===== src/rtl/instruction_fetch_unit.sv =====
// instruction_fetch_unit: holds the PC, fetches one word per instruction over req/ack, computes next PC
module instruction_fetch_unit #(
  parameter logic [31:0] RESET_PC = 32'h0000_0000,
  parameter int TIMEOUT = 16
) (
  input  logic        clk,
  input  logic        rst_n,
  output logic        imem_req,
  output logic [31:0] imem_addr,
  input  logic        imem_ack,
  input  logic [31:0] imem_rdata,
  input  logic        stall,
  input  logic        jump,
  input  logic [25:0] jump_index,
  input  logic        branch_taken,
  input  logic [15:0] branch_offset,
  output logic [31:0] instr,
  output logic [5:0]  opcode,
  output logic        instr_valid,
  output logic [31:0] pc_out,
  output logic [31:0] pc_plus4,
  output logic        fetch_err
);
  typedef enum logic [1:0] {IDLE, FETCH, VALID, ERROR} state_t;
  localparam int CW = $clog2(TIMEOUT + 1);
  localparam logic [CW-1:0] LAST = CW'(TIMEOUT - 1);
  state_t state;
  logic [CW-1:0] count;
  logic [31:0] fetch_pc, next_pc;
  assign imem_addr = fetch_pc;
  assign opcode = instr[31:26];
  assign pc_plus4 = pc_out + 32'd4;
  // successor of the presented instruction; jump outranks a taken branch
  always_comb
    next_pc = jump ? {pc_plus4[31:28], jump_index, 2'b00}
            : branch_taken ? pc_plus4 + {{14{branch_offset[15]}}, branch_offset, 2'b00}
            : pc_plus4;
  // fetch FSM: one request outstanding, next fetch only after decode consumes
  always_ff @(posedge clk)
    if (!rst_n) begin
      state <= IDLE;
      imem_req <= 1'b0;
      fetch_pc <= RESET_PC;
      instr <= '0;
      instr_valid <= 1'b0;
      pc_out <= RESET_PC;
      fetch_err <= 1'b0;
      count <= '0;
    end else
      case (state)
        IDLE: begin
          state <= FETCH;
          imem_req <= 1'b1;
        end
        FETCH:
          if (imem_ack) begin
            instr <= imem_rdata;
            pc_out <= fetch_pc;
            instr_valid <= 1'b1;
            imem_req <= 1'b0;
            count <= '0;
            state <= VALID;
          end else if (count == LAST) begin
            imem_req <= 1'b0;
            fetch_err <= 1'b1;
            count <= '0;
            state <= ERROR;
          end else
            count <= count + 1'b1;
        VALID:
          if (!stall) begin
            instr_valid <= 1'b0;
            if (next_pc[1:0] != 2'b00) begin
              fetch_err <= 1'b1;
              state <= ERROR;
            end else begin
              fetch_pc <= next_pc;
              imem_req <= 1'b1;
              state <= FETCH;
            end
          end
        ERROR: begin
          imem_req <= 1'b0;
          instr_valid <= 1'b0;
          fetch_err <= 1'b1;
        end
        default: state <= IDLE;
      endcase
endmodule


===== config.mk =====
export PLATFORM = ihp-sg13g2
export DESIGN_NAME = instruction_fetch_unit
export DESIGN_NICKNAME = d
export VERILOG_FILES = /design/src/rtl/instruction_fetch_unit.sv
export SDC_FILE = /design/constraint.sdc
export NUM_CORES = 1
export LEC_CHECK = 0
export ABC_AREA = 1
export BUFFER_PORTS_ARGS = -buffer_cell sg13g2_buf_1
export CAP_MARGIN = 15
export CORE_UTILIZATION = 40
export DETAILED_ROUTE_END_ITERATION = 7
export GPL_TIMING_DRIVEN = 0
export PLACE_DENSITY = 0.66
export SYNTH_ARGS = -nofsm -noshare
export SYNTH_HDL_FRONTEND = slang
export SYNTH_SLANG_ARGS = --single-unit

===== constraint.sdc =====
create_clock -name clk -period 3.7 [get_ports clk]
set_input_delay 0.185 -clock clk [delete_from_list [all_inputs] [get_ports clk]]
set_output_delay 0.185 -clock clk [all_outputs]
set_load 0.05 [all_outputs]

==> metrics.txt, run 1 <==
Avg Cell Area, Syn=13.4 µm²; R2R cell count=30; Fin Clk Skew=2.71 ps; critical path arrival=3260 ps; die height=208 µm; Routed WL=34.4 mm; DR vias=6982; Pins Over Slew Limit=0; Cell Area, Placed=14600 µm²; TritonCTS clock tree=done; Fmax achieved=291 MHz; # diodes=0; startpoint type of the worst setup path=flop; overall power=3.26 mW; ranking of synthesized cells by area=dfrbpq_1 43%, a21oi_1 11%, o21ai_1 8.0%; final core occ=54.2%; Metal2 wire length=17.5 mm; CP required=3510 ps; hpwl dp=28.1 mm; max-fanout violation count=1; Lkg Pwr=891 nW; first-pass GRT wire length=49.1 mm; xor and xnor area share after synthesis=6.44%; part of the Yosys area used for sequential elements=43.5%; initial core utilization=40.8%; flops & latches, synth=106; Hold Crit Start=imem_rdata[2]; top_reg_cell synth=dfrbpq_1; simple-gate share of the synthesized area=20.1%; Final Hold Fails=0; largest area contributor in the netlist=dfrbpq_1; # rows=45; relative slew slack=88.3%; final worst path period share=93.0%; vias per inst=5.21; setup_tns=0 ps; most frequent cells in the layout=364 x buf_1, 141 x a21oi_1, 130 x inv_1; final net count=1415; Metal3 wire len=15.9 mm; clk root buf=buf_8; mux share of post-synthesis cell area=0%; largest net degree at the start of global routing=17; RR Startpoint=pc_out[3]$_SDFFE_PN0P_; R2R Setup Slk=260 ps; Sink Count=106; Worst-Skew Late Latency=300 ps; Min-Delay Path Class=in -> reg; status=complete, but fails checks; Critical Path End Type=output port; H-tree level count=4; Cell Pwr Density=205 nW/µm²; initial drt markers=459; Core Footprint=29300 µm²; Max Cap Viol=0; yosys warns=1; drt first pass iters=5; share of cells above drive strength 1=5.97%; DRT antenna net count=0; Inst Count DP=1257; Max FO, Critical Path=5; mapped cell area=11900 µm²; Remaining DRCs=0; Post-Layout Inst Area=15900 µm²; gr usage total=10.4%; Tmin final=3440 ps; CP Class=reg -> out; antenna violations before repair=0; fin cells=1339; failing checks=fanout limit; Yosys cell types=31; Layout area overhead=32.9%; area fraction of the dominant cell type after synthesis=43.5%; Worst Max-Slew Pin Slew=294 ps; Die X=208 µm; Max VDD drop=6.43 mV; synthesized instance count=893; CTS Buffer Depth=2; commonest non-fill, non-tap cell in the layout=buf_1; Compound-Gate Fraction of Synth Area=20.0%; Reg-to-Reg End=imem_addr[31]$_SDFFE_PN0P_; IO Count=217; main combinational cell family by area after synthesis=simple AND/OR/NAND/NOR gates; Congestion Overflow GR=0; hold endpoint=instr[2]$_SDFFE_PN0P_; number of global-route vias before repair=6867; CTS buffer count=17; gpl congestion=0.581; filler instances=1814; final setup violating endpoints=0; Hold Path Depth=3; Well-Tap Cells=0; port buffer count=215; Die ar.=43200 µm²; Metal4 WL post-DR=1.07 mm; WL per Instance=25.7 µm; Reg clk slew, reported paths=30 ps
==> registers in the layout, summed over array words and instances (netlist names) <==
| register | count |
|---|---|
| fetch_err | 1 |
| imem_req | 1 |
| imem_addr | 32 |
| state | 2 |
| instr_valid | 1 |
| count | 5 |
| pc_out | 32 |
| instr | 32 |
==> power breakdown <==
group / switching (mW) / total, mW / internal, mW
Clock: 0.340 / 0.993 / 0.652
Sequential: 0.0333 / 1.68 / 1.64
Combinational: 0.426 / 0.592 / 0.166
==> area by class of cell <==
class	count	area [µm²]	share of cell area, %
Tie cell	106	769	4.85
Multi-Input combinational cell	603	5640	35.5
Clock buffer	17	749	4.72
Buffer	53	430	2.71
Clock inverter	6	32.7	0.206
Sequential cell	106	5200	32.7
Inverter	129	715	4.50
Timing Repair Buffer	319	2350	14.8
==> worst max-delay path: stages (launching register included) <==
cell and delay (ps):
dfrbpq_2 210, nand2_2 80, nor2_2 100, nand4_1 220, nor2_2 130, nand2_2 80, nor2_2 90, nand3_1 160
nor2_2 120, nand3_1 160, nor2_2 100, nand2_2 80, nor3_2 150, nand2_2 80, nor2_2 90, nand2_2 70
nor2_2 80, nand2_2 70, nor2_2 90, inv_2 50, nor3_2 130, nand2_2 90, nor2_2 110, xnor2_1 250
buf_8 160
==> logic make-up after synthesis <==
group / after synthesis
AO/OA/AOI/OAI: 258
buffers and inverters: 183
flip-flops: 106
AND/OR/NAND/NOR: 292
other: 1
XOR/XNOR: 53
==> Yosys cell counts, types with 7 or more instances <==
library cell / n
a21oi_1: 142
inv_1: 126
nand2_1: 117
dfrbpq_1: 106
o21ai_1: 105
nor2_1: 57
xnor2_1: 50
buf_1: 48
nand3_1: 44
nand2b_1: 20
nand2_2: 12
nor2_2: 9
nor2b_1: 9
nor3_1: 7
==> metrics by stage <==
stage | hold WS (ps) | setup slack, ps
after floorplan | 257 | 27.0
after global placement | 267 | 144
after detailed placement | 271 | 122
after CTS | 14.3 | 5.04
after global routing | 21.5 | -72.6
final | 42.3 | 258
==> routing by layer <==
| layer | share of wire, % | track usage (%) |
|---|---|---|
| Metal2 | 51 | 24.9 |
| Metal3 | 46 | 17.3 |
| Metal4 | 3.1 | 0 |
| Metal5 | 0 | 0 |
==> timing repair <==
| item | 4_1_cts | 5_1_grt |
|---|---|---|
| setup buffers | 0 | 60 |
| gates resized for setup | 1 | 29 |
| endpoints found under the setup margin | 1 | 10 |
| pin swaps | 0 | 29 |
| hold buffers | 0 | 0 |
==> worst max-delay path by stage <==
stage                                 from                         end  slack [ps]  cells past startpoint
finish              pc_out[3]$_SDFFE_PN0P_                pc_plus4[30]         260                     24
global route        pc_out[3]$_SDFFE_PN0P_  imem_addr[31]$_SDFFE_PN0P_         -70                     41
CTS                 pc_out[2]$_SDFFE_PN0P_                pc_plus4[30]           5                     25
detailed placement  pc_out[2]$_SDFFE_PN0P_  imem_addr[31]$_SDFFE_PN0P_         120                     30
global placement    pc_out[2]$_SDFFE_PN0P_  imem_addr[31]$_SDFFE_PN0P_         140                     29
floorplan           pc_out[2]$_SDFFE_PN0P_  imem_addr[30]$_SDFFE_PN0P_          30                     33
No activity file was read; power rests on OpenSTA's default activity.
==> run 2, diff against run 1 <==
==> constraint.sdc (replaced) <==
create_clock -name clk -period 3.7 [get_ports clk]
set_input_delay 0.74 -clock clk [delete_from_list [all_inputs] [get_ports clk]]
set_output_delay 0.74 -clock clk [all_outputs]
set_load 0.05 [all_outputs]
==> metrics.txt, run 2 (same netlist as run 1, synthesis figures left out) <==
first-pass GRT wire length=52.3 mm (was 49.1 mm); gr usage total=11.0% (was 10.4%); CTS buffer count=17 (unchanged); final setup violating endpoints=0 (unchanged); Die ar.=43200 µm² (unchanged); Reg-to-Reg End=imem_addr[31]$_SDFFE_PN0P_ (unchanged); hpwl dp=28.1 mm (unchanged); Sw Share=24.8% (was 24.5%); Pins Over Slew Limit=0 (unchanged); R2R Setup Slk=20 ps (was 260 ps); startpoint type of the worst setup path=flop (unchanged); Routed WL=36.9 mm (was 34.4 mm); overall power=3.31 mW (was 3.26 mW); Remaining DRCs=0 (unchanged); Cell Pwr Density=196 nW/µm² (was 205 nW/µm²); final net count=1523 (was 1415); vias per inst=5.32 (was 5.21); DR vias=7696 (was 6982); cell-internal power=2.49 mW (was 2.46 mW); Post-Layout Inst Area=16900 µm² (was 15900 µm²); Final Hold Fails=0 (unchanged); Worst-Skew Late Latency=300 ps (about the same); RR Startpoint=pc_out[4]$_SDFFE_PN0P_ (was pc_out[3]$_SDFFE_PN0P_); slowest stage delay, CP=200 ps (was 250 ps); Reg clk slew, reported paths=30 ps (about the same); CTS Buffer Depth=2 (unchanged); IO Count=217 (unchanged); initial drt markers=509 (was 459); Min-Delay Path Class=reg -> reg (was in -> reg); RSZ-0062 raised after global routing=yes; initial core utilization=40.8% (unchanged); Well-Tap Cells=0 (unchanged); CP required=3870 ps (was 3510 ps); Hold Crit Start=count[4]$_SDFFE_PN0P_ (was imem_rdata[2]); clock share of power=30.0% (was 30.4%); Die X=208 µm (unchanged); relative slew slack=88.4% (was 88.3%); hold endpoint=count[4]$_SDFFE_PN0P_ (was instr[2]$_SDFFE_PN0P_); number of global-route vias before repair=7330 (was 6867); Max FO, Critical Path=4 (was 5); Hold Path Depth=1 (was 3); fin cells=1447 (was 1339); DRT antenna net count=0 (unchanged); TritonCTS clock tree=done (unchanged); port buffer count=215 (unchanged); R2R cell count=46 (was 30); share of cells above drive strength 1=8.29% (was 5.97%); most frequent cells in the layout=460 x buf_1, 141 x a21oi_1, 129 x inv_1 (was 364 x buf_1, 141 x a21oi_1, 130 x inv_1); Core Footprint=29300 µm² (unchanged); drt first pass iters=5 (unchanged); Sink Count=106 (unchanged); final worst path period share=99.4% (was 93.0%); gpl congestion=0.581 (unchanged); Cell Area, Placed=14600 µm² (unchanged); register share of total power=50.6% (was 51.4%); Inst Count DP=1257 (unchanged); max-fanout violation count=1 (unchanged); Tmin final=3680 ps (was 3440 ps); Fin Clk Skew=2.94 ps (was 2.71 ps); NetSw=0.823 mW (was 0.799 mW); Max Cap Viol=0 (unchanged); die height=208 µm (unchanged); CP dominant cell by count=nand2_2 (was nor2_2); Congestion Overflow GR=0 (unchanged); Critical Path End Type=flop (was output port); # rows=45 (unchanged); Lkg Pwr=854 nW (was 891 nW); Gate power share=19.4% (was 18.1%); cell type of the slowest stage on the worst timing path=dfrbpq_2 (was xnor2_1); Layout area overhead=41.3% (was 32.9%); Max VDD drop=6.52 mV (was 6.43 mV); Fmax achieved=272 MHz (was 291 MHz); commonest non-fill, non-tap cell in the layout=buf_1 (unchanged); Worst Max-Slew Pin Slew=290 ps (was 294 ps); largest net degree at the start of global routing=17 (unchanged); clk root buf=buf_8 (unchanged); antenna violations before repair=0 (unchanged); WL per Instance=25.5 µm (was 25.7 µm); critical path's top delay family=simple AND/OR/NAND/NOR gates (unchanged); failing checks=fanout limit (unchanged); # diodes=0 (unchanged); CP bufs+invs=13 (was 2); CP Class=reg -> reg (was reg -> out); critical path arrival=3850 ps (was 3260 ps); H-tree level count=4 (unchanged); cts hold-fix bufs=0 (unchanged); status=complete, but fails checks (unchanged)
run 2: what timing repair did:
item / 4_1_cts / 5_1_grt
setup endpoints to repair: 7 / 20
cloned: 0 / 0
pin swaps: 20 / 36
resized for setup: 27 / 51
setup buffers: 116 / 112
run 2: power by group through the flow:
stage	Sequential (mW)	Clock, mW	Combinational (mW)
global placement	1.69	0	0.553
floorplan	1.79	0	0.299
CTS	1.68	1.01	0.602
finish	1.68	0.996	0.642
detailed placement	1.69	0	0.575
global route	1.68	1.05	0.698
run 2: cell type report:
type | count | area (µm²)
fill | 1705 | 12400
multi-input combinational | 603 | 5730
sequential | 106 | 5200
timing repair buffer | 427 | 3250
tie | 106 | 769
clock buffer | 17 | 749
inverter | 129 | 717
buffer | 53 | 430
clock inverter | 6 | 32.7
run 2: how the worst max path moves through the flow:
stage | start | to | slack [ps] | cells after the start
floorplan | pc_out[2]$_SDFFE_PN0P_ | imem_addr[30]$_SDFFE_PN0P_ | 30 | 33
global placement | pc_out[2]$_SDFFE_PN0P_ | pc_plus4[31] | -210 | 27
detailed placement | pc_out[2]$_SDFFE_PN0P_ | pc_plus4[31] | -270 | 27
CTS | pc_out[4]$_SDFFE_PN0P_ | pc_plus4[31] | 0.6 | 26
global route | pc_out[3]$_SDFFE_PN0P_ | imem_addr[31]$_SDFFE_PN0P_ | -240 | 46
finish | pc_out[4]$_SDFFE_PN0P_ | imem_addr[31]$_SDFFE_PN0P_ | 20 | 46
run 2: per-stage QoR:
stage | hold WS [ps] | setup TNS, ps | worst slack (ps) | util [%]
global route | 298 | -1650 | -235 | 57.6
global placement | 267 | -411 | -207 | 48.7
finish | 282 | 0 | 22.0 | 57.6
floorplan | 257 | 0 | 27.0 | -
CTS | 280 | 0 | 0.577 | 55.5
detailed placement | 271 | -589 | -268 | 49.8
run 2: worst register-to-register path: cells and delay by family (launching register included):
kind                   cells  stage delay, ps
AND/OR/NAND/NOR           31            2270
buffers and inverters     13             910
flip-flops                 1             200
XOR/XNOR                   1             130
AO/OA/AOI/OAI              1              50
run 2: layer usage:
layer | track usage [%] | wire length, µm
Metal5 | 0 | 21
Metal4 | 0.277 | 2510
Metal3 | 17.8 | 16500
Metal2 | 26.9 | 17900
